[src/rtl/mmu_long_arbiter_pkg.sv]
// Shared types and helpers for the mmu_long arbiter.
//   mmu_arb_state_e : arbiter FSM states
//   mmu_k()         : RUN cycles a full product needs (rows_a * cols_a * cols_b)
//   idx_w()         : index width for an N-way requester set, never zero
package mmu_long_arbiter_pkg;

    typedef enum logic [1:0] {
        IDLE  = 2'd0,
        RUN   = 2'd1,
        DRAIN = 2'd2
    } mmu_arb_state_e;

    function automatic int unsigned mmu_k(input int unsigned rows_a, input int unsigned cols_a,
                                          input int unsigned cols_b);
        return rows_a * cols_a * cols_b;
    endfunction

    function automatic int unsigned idx_w(input int unsigned n);
        return (n > 1) ? $clog2(n) : 1;
    endfunction

endpackage

[src/rtl/mmu_long_arbiter_if.sv]
// Requester-side and MMU-side signals of the mmu_long arbiter.
//   req/req_mat1/req_mat2/req_accum : requester level requests and operands
//   grant/done/res_mat/err_timeout  : arbiter results back to requesters
//   mmu_enable/mmu_mat_*            : drive to the shared mmu_long
//   mmu_data_ready/mmu_mat_out      : status and product from mmu_long
// slave = the arbiter, master = requesters plus the MMU.
interface mmu_long_arbiter_if #(
    parameter int unsigned NUM_REQ    = 2,
    parameter int unsigned NUM_ROWS_A = 1,
    parameter int unsigned NUM_COLS_A = 1,
    parameter int unsigned NUM_COLS_B = 1,
    parameter int unsigned DATA_WIDTH = 16
);
    logic [NUM_REQ-1:0]                                                 req;
    logic [NUM_REQ-1:0][NUM_ROWS_A-1:0][NUM_COLS_A-1:0][DATA_WIDTH-1:0] req_mat1;
    logic [NUM_REQ-1:0][NUM_COLS_A-1:0][NUM_COLS_B-1:0][DATA_WIDTH-1:0] req_mat2;
    logic [NUM_REQ-1:0][NUM_ROWS_A-1:0][NUM_COLS_B-1:0][DATA_WIDTH-1:0] req_accum;

    logic [NUM_REQ-1:0]                                  grant;
    logic [NUM_REQ-1:0]                                  done;
    logic [NUM_ROWS_A-1:0][NUM_COLS_B-1:0][DATA_WIDTH-1:0] res_mat;
    logic                                                err_timeout;

    logic                                                mmu_enable;
    logic [NUM_ROWS_A-1:0][NUM_COLS_A-1:0][DATA_WIDTH-1:0] mmu_mat_in1;
    logic [NUM_COLS_A-1:0][NUM_COLS_B-1:0][DATA_WIDTH-1:0] mmu_mat_in2;
    logic [NUM_ROWS_A-1:0][NUM_COLS_B-1:0][DATA_WIDTH-1:0] mmu_mat_accum;
    logic                                                mmu_data_ready;
    logic [NUM_ROWS_A-1:0][NUM_COLS_B-1:0][DATA_WIDTH-1:0] mmu_mat_out;

    modport slave (
        input  req, req_mat1, req_mat2, req_accum, mmu_data_ready, mmu_mat_out,
        output grant, done, res_mat, err_timeout, mmu_enable, mmu_mat_in1, mmu_mat_in2,
               mmu_mat_accum
    );

    modport master (
        output req, req_mat1, req_mat2, req_accum, mmu_data_ready, mmu_mat_out,
        input  grant, done, res_mat, err_timeout, mmu_enable, mmu_mat_in1, mmu_mat_in2,
               mmu_mat_accum
    );
endinterface

[src/rtl/mmu_long_arbiter_rr_arbiter.sv]
// Combinational round-robin picker.
//   req_i : request vector
//   ptr_i : highest-priority index this round
//   gnt_o : one-hot winner (zero if no request)
//   idx_o : binary index of the winner
module rr_arbiter
    import mmu_long_arbiter_pkg::*;
#(
    parameter int unsigned N = 2
) (
    input  logic [N-1:0]        req_i,
    input  logic [idx_w(N)-1:0] ptr_i,
    output logic [N-1:0]        gnt_o,
    output logic [idx_w(N)-1:0] idx_o
);
    localparam int unsigned IdxW = idx_w(N);

    always_comb begin : p_scan
        logic            found;
        logic [IdxW-1:0] cand;
        gnt_o = '0;
        idx_o = '0;
        found = 1'b0;
        cand  = '0;
        // Walk from ptr_i upward with wrap; the first set request wins.
        for (int unsigned i = 0; i < N; i++) begin
            cand = IdxW'((32'(ptr_i) + i) % N);
            if (!found && req_i[cand]) begin
                found       = 1'b1;
                gnt_o[cand] = 1'b1;
                idx_o       = cand;
            end
        end
    end
endmodule

[src/rtl/mmu_long_arbiter.sv]
// Shares one mmu_long between NUM_REQ requesters (round robin).
//   clk    : rising-edge clock
//   rst_n  : synchronous active-low reset, shared with the MMU
//   bus_io : requester + MMU signals (slave side)
// Job flow: IDLE (arbitrate) -> RUN (enable held until data_ready) -> DRAIN (capture
// product, pulse done) -> IDLE. mmu_enable is low for DRAIN and IDLE between jobs.
module mmu_long_arbiter
    import mmu_long_arbiter_pkg::*;
#(
    parameter int unsigned NUM_REQ    = 2,
    parameter int unsigned NUM_ROWS_A = 1,
    parameter int unsigned NUM_COLS_A = 1,
    parameter int unsigned NUM_COLS_B = 1,
    parameter int unsigned DATA_WIDTH = 16,
    parameter int unsigned FIXED_PNT  = 8,
    parameter int unsigned TIMEOUT    = mmu_k(NUM_ROWS_A, NUM_COLS_A, NUM_COLS_B) + 4
) (
    input  logic                 clk,
    input  logic                 rst_n,
    mmu_long_arbiter_if.slave    bus_io
);
    localparam int unsigned IdxW = idx_w(NUM_REQ);
    localparam int unsigned WdW  = $clog2(TIMEOUT + 1);

    // Fraction bits only matter to the MMU; just guard against a nonsense setting.
    if (FIXED_PNT >= DATA_WIDTH) begin : g_fp_check
        $error("FIXED_PNT must be smaller than DATA_WIDTH");
    end

    mmu_arb_state_e state_q, state_d;
    logic [NUM_REQ-1:0] grant_q, grant_d;
    logic [NUM_REQ-1:0] done_q, done_d;
    logic [IdxW-1:0]    gidx_q, gidx_d;
    logic [IdxW-1:0]    rr_ptr_q, rr_ptr_d;
    logic [WdW-1:0]     wdog_q, wdog_d;
    logic               err_q, err_d;
    logic [NUM_ROWS_A-1:0][NUM_COLS_B-1:0][DATA_WIDTH-1:0] res_q, res_d;

    logic [NUM_REQ-1:0] arb_gnt;
    logic [IdxW-1:0]    arb_idx;

    rr_arbiter #(
        .N (NUM_REQ)
    ) u_rr (
        .req_i (bus_io.req),
        .ptr_i (rr_ptr_q),
        .gnt_o (arb_gnt),
        .idx_o (arb_idx)
    );

    always_comb begin
        state_d           = state_q;
        grant_d           = grant_q;
        gidx_d            = gidx_q;
        rr_ptr_d          = rr_ptr_q;
        wdog_d            = wdog_q;
        err_d             = err_q;
        res_d             = res_q;
        done_d            = '0;
        bus_io.mmu_enable = 1'b0;
        unique case (state_q)
            IDLE: begin
                wdog_d = '0;
                if (|bus_io.req) begin
                    grant_d = arb_gnt;
                    gidx_d  = arb_idx;
                    state_d = RUN;
                end
            end
            RUN: begin
                bus_io.mmu_enable = 1'b1;
                // Saturating watchdog; a timeout only flags, the job keeps running.
                wdog_d = (wdog_q == WdW'(TIMEOUT)) ? wdog_q : wdog_q + WdW'(1);
                if (wdog_d == WdW'(TIMEOUT)) begin
                    err_d = 1'b1;
                end
                if (bus_io.mmu_data_ready) begin
                    state_d  = DRAIN;
                    rr_ptr_d = (gidx_q == IdxW'(NUM_REQ - 1)) ? '0 : gidx_q + IdxW'(1);
                end
            end
            DRAIN: begin
                res_d   = bus_io.mmu_mat_out;
                done_d  = grant_q;
                grant_d = '0;
                state_d = IDLE;
            end
            default: state_d = IDLE;
        endcase
    end

    always_ff @(posedge clk) begin
        if (!rst_n) begin
            state_q  <= IDLE;
            grant_q  <= '0;
            done_q   <= '0;
            gidx_q   <= '0;
            rr_ptr_q <= '0;
            wdog_q   <= '0;
            err_q    <= 1'b0;
            res_q    <= '0;
        end else begin
            state_q  <= state_d;
            grant_q  <= grant_d;
            done_q   <= done_d;
            gidx_q   <= gidx_d;
            rr_ptr_q <= rr_ptr_d;
            wdog_q   <= wdog_d;
            err_q    <= err_d;
            res_q    <= res_d;
        end
    end

    // Operands follow the registered grant through RUN and DRAIN; zero while idle.
    assign bus_io.mmu_mat_in1   = (state_q == IDLE) ? '0 : bus_io.req_mat1[gidx_q];
    assign bus_io.mmu_mat_in2   = (state_q == IDLE) ? '0 : bus_io.req_mat2[gidx_q];
    assign bus_io.mmu_mat_accum = (state_q == IDLE) ? '0 : bus_io.req_accum[gidx_q];

    assign bus_io.grant       = grant_q;
    assign bus_io.done        = done_q;
    assign bus_io.res_mat     = res_q;
    assign bus_io.err_timeout = err_q;
endmodule

[src/flat_wrapper.sv]
// flat-port wrapper written by rule: the top's interface ports become plain ports
module mmu_long_arbiter_flat import mmu_long_arbiter_pkg::*;
#(
    parameter int unsigned NUM_REQ    = 2,
    parameter int unsigned NUM_ROWS_A = 1,
    parameter int unsigned NUM_COLS_A = 1,
    parameter int unsigned NUM_COLS_B = 1,
    parameter int unsigned DATA_WIDTH = 16,
    parameter int unsigned FIXED_PNT  = 8,
    parameter int unsigned TIMEOUT    = mmu_k(NUM_ROWS_A, NUM_COLS_A, NUM_COLS_B) + 4
)
  (clk, rst_n, bus_io_req, bus_io_req_mat1, bus_io_req_mat2, bus_io_req_accum, bus_io_mmu_data_ready, bus_io_mmu_mat_out, bus_io_grant, bus_io_done, bus_io_res_mat, bus_io_err_timeout, bus_io_mmu_enable, bus_io_mmu_mat_in1, bus_io_mmu_mat_in2, bus_io_mmu_mat_accum);
  mmu_long_arbiter_if #(.NUM_REQ(NUM_REQ), .NUM_ROWS_A(NUM_ROWS_A), .NUM_COLS_A(NUM_COLS_A), .NUM_COLS_B(NUM_COLS_B), .DATA_WIDTH(DATA_WIDTH)) bus_io_i ();
  input  logic clk;
  input  logic rst_n;
  input wire logic [$bits(bus_io_i.req)-1:0] bus_io_req;
  input wire logic [$bits(bus_io_i.req_mat1)-1:0] bus_io_req_mat1;
  input wire logic [$bits(bus_io_i.req_mat2)-1:0] bus_io_req_mat2;
  input wire logic [$bits(bus_io_i.req_accum)-1:0] bus_io_req_accum;
  input wire logic [$bits(bus_io_i.mmu_data_ready)-1:0] bus_io_mmu_data_ready;
  input wire logic [$bits(bus_io_i.mmu_mat_out)-1:0] bus_io_mmu_mat_out;
  output wire logic [$bits(bus_io_i.grant)-1:0] bus_io_grant;
  output wire logic [$bits(bus_io_i.done)-1:0] bus_io_done;
  output wire logic [$bits(bus_io_i.res_mat)-1:0] bus_io_res_mat;
  output wire logic [$bits(bus_io_i.err_timeout)-1:0] bus_io_err_timeout;
  output wire logic [$bits(bus_io_i.mmu_enable)-1:0] bus_io_mmu_enable;
  output wire logic [$bits(bus_io_i.mmu_mat_in1)-1:0] bus_io_mmu_mat_in1;
  output wire logic [$bits(bus_io_i.mmu_mat_in2)-1:0] bus_io_mmu_mat_in2;
  output wire logic [$bits(bus_io_i.mmu_mat_accum)-1:0] bus_io_mmu_mat_accum;
  assign bus_io_i.req = bus_io_req;
  assign bus_io_i.req_mat1 = bus_io_req_mat1;
  assign bus_io_i.req_mat2 = bus_io_req_mat2;
  assign bus_io_i.req_accum = bus_io_req_accum;
  assign bus_io_i.mmu_data_ready = bus_io_mmu_data_ready;
  assign bus_io_i.mmu_mat_out = bus_io_mmu_mat_out;
  assign bus_io_grant = bus_io_i.grant;
  assign bus_io_done = bus_io_i.done;
  assign bus_io_res_mat = bus_io_i.res_mat;
  assign bus_io_err_timeout = bus_io_i.err_timeout;
  assign bus_io_mmu_enable = bus_io_i.mmu_enable;
  assign bus_io_mmu_mat_in1 = bus_io_i.mmu_mat_in1;
  assign bus_io_mmu_mat_in2 = bus_io_i.mmu_mat_in2;
  assign bus_io_mmu_mat_accum = bus_io_i.mmu_mat_accum;
  mmu_long_arbiter #(.NUM_REQ(NUM_REQ), .NUM_ROWS_A(NUM_ROWS_A), .NUM_COLS_A(NUM_COLS_A), .NUM_COLS_B(NUM_COLS_B), .DATA_WIDTH(DATA_WIDTH), .FIXED_PNT(FIXED_PNT), .TIMEOUT(TIMEOUT)) u_core (.clk(clk), .rst_n(rst_n), .bus_io(bus_io_i));
endmodule
[config.mk]
export PLATFORM = asap7
export DESIGN_NAME = mmu_long_arbiter_flat
export DESIGN_NICKNAME = d
export VERILOG_FILES = /design/src/rtl/mmu_long_arbiter_pkg.sv /design/src/rtl/mmu_long_arbiter_if.sv /design/src/rtl/mmu_long_arbiter_rr_arbiter.sv /design/src/rtl/mmu_long_arbiter.sv /design/src/flat_wrapper.sv
export SDC_FILE = /design/constraint.sdc
export NUM_CORES = 1
export LEC_CHECK = 0
export BUFFER_PORTS_ARGS = -buffer_cell BUFx2_ASAP7_75t_R
export CORE_MARGIN = 1.2
export CORE_UTILIZATION = 42
export CORNER = BC
export CTS_CLUSTER_DIAMETER = 40
export CTS_CLUSTER_SIZE = 8
export DETAILED_ROUTE_END_ITERATION = 7
export GPL_ROUTABILITY_DRIVEN = 0
export PLACE_DENSITY = 0.82
export SKIP_LAST_GASP = 1
export SLEW_MARGIN = 0
export SYNTH_ARGS = -nofsm -noshare
export SYNTH_HDL_FRONTEND = slang
export SYNTH_SLANG_ARGS = --single-unit
[constraint.sdc]
# times in ps, capacitances in fF
create_clock -name clk -period 230 [get_ports clk]
set_clock_uncertainty 10 [all_clocks]
set_input_delay 69 -clock clk [delete_from_list [all_inputs] [get_ports clk]]
set_output_delay 69 -clock clk [all_outputs]
set_load 10 [all_outputs]
==> results of run 1 <==
-- per-layer routing --
| metal | GRT usage, % | vias to the layer above | share of wire [%] |
|---|---|---|---|
| M6 | 0 | 0 | 0 |
| M2 | 20.1 | 1642 | 35 |
| M3 | 16.6 | 271 | 43 |
| M7 | 0 | - | 0 |
| M5 | 4.32 | 0 | 7.3 |
| M1 | - | 1322 | - |
| M4 | 5.00 | 77 | 14 |
-- worst max path at each step --
stage | start | to | slack, ps | cells after the start
after floorplan | u_core.state_q[0] | bus_io_mmu_mat_accum[10] | 11 | 4
after global placement | bus_io_req_mat1[2] | bus_io_mmu_mat_in1[2] | 3 | 5
after detailed placement | bus_io_req_mat1[7] | bus_io_mmu_mat_in1[7] | 3 | 5
after CTS | u_core.gidx_q | bus_io_mmu_mat_accum[0] | -41 | 5
after global routing | u_core.gidx_q | bus_io_mmu_mat_in2[1] | -42 | 6
final | u_core.gidx_q | bus_io_mmu_mat_accum[12] | -37 | 6
-- state kept, by name (all words and copies together) (netlist names) --
register and flops:
u_core.state_q 2, u_core.rr_ptr_q 1, u_core.bus_io.done 2, u_core.bus_io.res_mat 16
u_core.bus_io.grant 2, u_core.wdog_q 3, u_core.bus_io.err_timeout 1, u_core.gidx_q 1
-- cells in the mapped netlist, drive strengths merged --
| library cell | number |
|---|---|
| DFFHQN | 28 |
| NOR2 | 2 |
| AND4 | 1 |
| AND5 | 1 |
| NAND2 | 3 |
| AO22 | 2 |
| AO21 | 67 |
| AOI211 | 1 |
| BUF | 22 |
| AND3 | 6 |
| OAI21 | 2 |
| AOI21 | 1 |
| INV | 29 |
| AND2 | 99 |
| OA21 | 7 |
| OR3 | 3 |
| OA211 | 17 |
-- where the power goes --
| group | leakage, µW | internal [µW] | switching (µW) | total [µW] |
|---|---|---|---|---|
| Sequential | 0.00463 | 195 | 4.91 | 200 |
| Combinational | 0.0348 | 217 | 229 | 445 |
| Clock | 0.000179 | 20.7 | 57.3 | 78.0 |
-- cells in the final DEF (no fill, tap or decap) --
| cell type | instances |
|---|---|
| AND4x1 | 1 |
| BUFx4f | 2 |
| AND5x1 | 1 |
| AND2x2 | 92 |
| AOI21x1 | 1 |
| AO21x1 | 67 |
| OA21x2 | 7 |
| INVx4 | 1 |
| DFFHQNx1 | 27 |
| OR3x1 | 3 |
| NOR2x1 | 2 |
| BUFx12f | 3 |
| OAI21x1 | 2 |
| BUFx3 | 7 |
| DFFHQNx2 | 1 |
| BUFx6f | 54 |
| AO22x1 | 2 |
| OA211x2 | 17 |
| AND3x1 | 6 |
| AND2x4 | 7 |
| NAND2x2 | 2 |
| AOI211x1 | 1 |
| INVx1 | 27 |
| BUFx2 | 140 |
| INVx3 | 2 |
| NAND2x1 | 1 |
-- metrics by stage --
| stage | TNS [ps] | power (µW) |
|---|---|---|
| after global placement | 0 | 579 |
| after floorplan | 0 | 490 |
| final | -1625 | 723 |
| after CTS | -1847 | 660 |
| after global routing | -1890 | 742 |
| after detailed placement | 0 | 582 |
-- layout make-up --
type	instances	area (µm²)
Inverter	29	1.34
Clock inverter	1	0.0729
Multi-Input combinational cell	212	20.0
Sequential cell	28	8.18
Clock buffer	3	0.219
Tap cell	62	1.81
Fill cell	357	20.3
Timing Repair Buffer	203	19.5
-- repair_timing --
item,CTS,global route
gates cloned,0,4
resized for setup,11,162
endpoints found under the setup margin,49,49
setup buffers,3,2
pin swaps,0,4
-- cells by family (layout without fill, tap and decap cells) --
kind of cell / Yosys count / after routing
simple gates: 115 / 115
flops: 28 / 28
compound gates: 97 / 97
buf+inv: 51 / 236
==> reports/qor.txt, run 1 <==
Antenna diodes: 0
crit-path cells: BUFx6f > BUFx6f > AND2x2 > AO21x1 > AND2x2 > BUFx6f
R2R cell count: 6
WL/cell: 1.98 µm
Worst Setup End Kind: output port
Fin. Hold Viols: 0
period utilisation layout: 116%
die height: 11.0 µm
GRT Total Usage: 9.33%
Crit path required time: 151 ps
Peak supply drop: 3.79 mV
H-tree levels: 1
clk buf depth: 2
fin crit period: 267 ps
final antenna-violating net count: 0
Finished Layout Cells: 538
vias per cell: 6.16
PortBufs: 186
initial core utilization: 43.4%
Slew @ Worst Pin: 66.6 ps
yosys warns: 1
Setup Crit Path Kind: register to output port
Buf+Inv Stages, Crit Path: 3
final instance area: 51.1 µm²
slowest CP cell: DFFHQNx2
hold wc startpoint: bus_io_mmu_data_ready
Max transition margin: 79.2%
Arrival @ worst endpoint: 188 ps
M3 wire length: 461 µm
Final nets: 594
M2 WL: 374 µm
first-pass GRT wire length: 1490 µm
main combinational cell family by area after synthesis: simple AND/OR/NAND/NOR gates
post-synthesis adder-cell area fraction: 0%
#FFs+latches synth: 28
Sink Count: 28
Final Util: 71.5%
worst-path maximum fanout: 11
Post-Synthesis Cell Area: 31.0 µm²
worst r2r dst: u_core.bus_io.done[0]
r2r startpoint: u_core.state_q[1]
Cell Area, Placed: 45.4 µm²
MaxCap Viol Count: 0
cells after synthesis: 291
total wire length: 1060 µm
Max Fclk: 3740 MHz
r2r setup slk: 50 ps
Synth top area share: 27.7%
via count: 3312
Yosys cell types: 22
pwr dens: 14200 nW/µm²
P_leak: 0.0396 µW
Final Worst Setup Slack: -37.2 ps
residual DRC count: 0
Root Buffer: BUFx2
hold_ws: 32.6 ps
routed wl M4: 149 µm
Core Region: 71.4 µm²
post-synth top area cell: AND2x2
placed cell count: 526
Syn Nets: 408
DRT iter0 DRCs: 86
area of the die: 121 µm²
CP max stage delay: 51 ps
die width: 11.0 µm
Seq/Total Area, Yosys: 26.4%
vias in the first global route: 3035
final setup violation count: 48
xor/xnor share of the synthesized area: 0%
post-synthesis simple-gate area fraction: 33.2%
HPWL after DPL: 794 µm
status: finished with violations
Clock Latency Late Sink: 38 ps
Compound-Gate Fraction of Synth Area: 30.2%
hold path depth: 2
most frequent CP cell: BUFx6f
# IOs: 187
Critical Path Start Type: register
ranking of synthesized cells by area: AND2x2 28%, DFFHQNx1 26%, AO21x1 19%
Worst Hold Endpoint: u_core.state_q[1]
Avg Cell Area, Syn: 0.106 µm²
gr ovfl total: 0
critical path's top delay family: flip-flops
Worst Hold Class: input port to register
Core Rows: 31
layout cell share with drive strength beyond 1: 70.4%
Area Overhead vs Synth: 64.9%
Slew Limit Fails: 0
cts hold-fix bufs: 0
CTS tree: done
Worst-path clk slew: 34 ps
DP Worst Slack: 2.71 ps
Pre-Repair DR Iteration Count: 3
violated checks: negative setup slack
unrepaired setup endpoints after global routing: true
CTS buffer count: 3
largest net degree at the start of global routing: 44
Note: power is estimated with default switching activity, not from simulation.
==> inputs of run 2 (changes only) <==
SETUP_SLACK_MARGIN = 40.0   (was not set)
==> run 2 against run 1 <==
The run still ends with negative setup slack unresolved. Clock power barely moved. Clock-buffer cell count rose by 1. Die area is the same. Utilization decreased by 0.20 points. Worst setup slack better by 0.29 ps. Critical endpoint is now bus_io_mmu_mat_accum[15]. Highest routed layer unchanged.
==> reports/qor.txt, run 2 (synthesis gave the netlist of run 1 again) <==
hold_ws: 32.1 ps
period utilisation layout: 116%
R2R cell count: 7
Setup Crit Path Kind: register to output port
critical path's top delay family: flip-flops
P_leak: 0.0398 µW
Max Fclk: 3750 MHz
status: finished with violations
Filler cells: 389
Fin. Hold Viols: 0
Final Worst Setup Slack: -36.9 ps
CP startpoint: u_core.gidx_q
r2r startpoint: u_core.state_q[1]
vias in the first global route: 3211
Worst-path clk slew: 35 ps
multi-input logic area: 21.2 µm²
die width: 11.0 µm
layout cell share with drive strength beyond 1: 73.3%
initial core utilization: 43.4%
Core Rows: 31
final setup violation count: 48
first-pass GRT wire length: 1550 µm
Peak supply drop: 3.90 mV
Crit path required time: 151 ps
Antenna diodes: 0
MaxCap Viol Count: 0
violated checks: negative setup slack
clk buf depth: 2
CTS buffer count: 3
# IOs: 187
gr ovfl total: 0
total wire length: 1020 µm
Root Buffer: BUFx2
GRT Total Usage: 9.72%
area of the die: 121 µm²
Worst Setup End Kind: output port
Buf+Inv Stages, Crit Path: 2
hold path depth: 2
commonest non-fill, non-tap cell in the layout: BUFx2
Core Region: 71.4 µm²
HPWL after DPL: 822 µm
Clock Latency Late Sink: 38 ps
DRT iter0 DRCs: 62
Slew Limit Fails: 0
Critical Path Start Type: register
largest net degree at the start of global routing: 29
worst r2r dst: u_core.bus_io.done[0]
CP max stage delay: 57 ps
Worst Hold Class: input port to register
Worst Setup EP: bus_io_mmu_mat_accum[15]
sequential cell area: 8.19 µm²
Max transition margin: 80.2%
Finished Layout Cells: 541
WL/cell: 1.89 µm
Levels on crit path: 5
DP Worst Slack: 1.33 ps
unrepaired setup endpoints after global routing: true
worst-path maximum fanout: 17
placed cell count: 529
pwr dens: 13900 nW/µm²
Sink Count: 28
Final nets: 597
fin crit period: 267 ps
residual DRC count: 0
commonest cells after routing, fill and taps aside: 120 x BUFx2, 75 x AND2x2, 67 x AO21x1
r2r setup slk: 45 ps
Slew @ Worst Pin: 63.4 ps
via count: 3333
Arrival @ worst endpoint: 188 ps
Area Overhead vs Synth: 64.4%
Pre-Repair DR Iteration Count: 2
die height: 11.0 µm
PortBufs: 186
H-tree levels: 1
crit-path cells: BUFx6f > AND2x2 > AO21x1 > AND2x4 > BUFx3
final antenna-violating net count: 0
cts hold-fix bufs: 0
Final Util: 71.3%
max FFs per register: 16
slowest CP cell: DFFHQNx2
CTS tree: done
vias per cell: 6.16
[run 2: worst min path at each step]
stage,startpoint,end,slack (ps)
6_report,bus_io_mmu_data_ready,u_core.state_q[1],32
5_1_grt,bus_io_mmu_data_ready,u_core.state_q[1],32
4_1_cts,bus_io_mmu_data_ready,u_core.state_q[1],32
3_5_place_dp,u_core.bus_io.grant[1],u_core.bus_io.done[1],34
3_3_place_gp,u_core.bus_io.grant[1],u_core.bus_io.done[1],34
2_1_floorplan,u_core.bus_io.grant[0],u_core.bus_io.grant[0],38
[run 2: where the power goes]
part           internal, µW  switching, µW  leakage, µW  total [µW]
registers               195           6.20      0.00467         201
logic                   201            228       0.0350         429
clock network          23.5           54.4     0.000174        77.9
total                   420            289       0.0398         708
[run 2: through the flow]
step           instance area, µm²  TNS [ps]  power, µW
2_1_floorplan                32.6         0        510
3_3_place_gp                 47.2         0        601
3_5_place_dp                 47.2         0        604
4_1_cts                      49.7     -1614        702
5_1_grt                      50.9     -1942        726
6_report                     50.9     -1654        708
[run 2: worst reg2reg max path, stage by stage, from the launching register on]
cell	delay, ps
DFFHQNx1	49
BUFx3	18
BUFx6f	12
BUFx3	18
INVx4	20
NAND2x2	20
INVx1	12
AND3x1	18
[run 2: routing by layer]
metal | track usage [%] | vias up | routed length [µm]
M1 | - | 1330 | -
M2 | 20.6 | 1647 | 367
M3 | 18.0 | 277 | 423
M4 | 4.44 | 79 | 154
M5 | 4.66 | 0 | 77
M6 | 0 | 0 | 0
M7 | 0 | - | 0
[run 2: what timing repair did]
item,CTS,global route
endpoints found under the setup margin,68,88
pin swaps,0,1
gates cloned,1,2
gates resized for setup,91,42
setup buffers,5,0
[run 2: cell type report]
type / count / share of cell area (%)
clock buffers: 4 / 0.572
inverters: 29 / 2.98
flip-flops and latches: 28 / 16.1
multi-input cells: 214 / 41.6
repair buffers: 204 / 35.2
well taps: 62 / 3.55
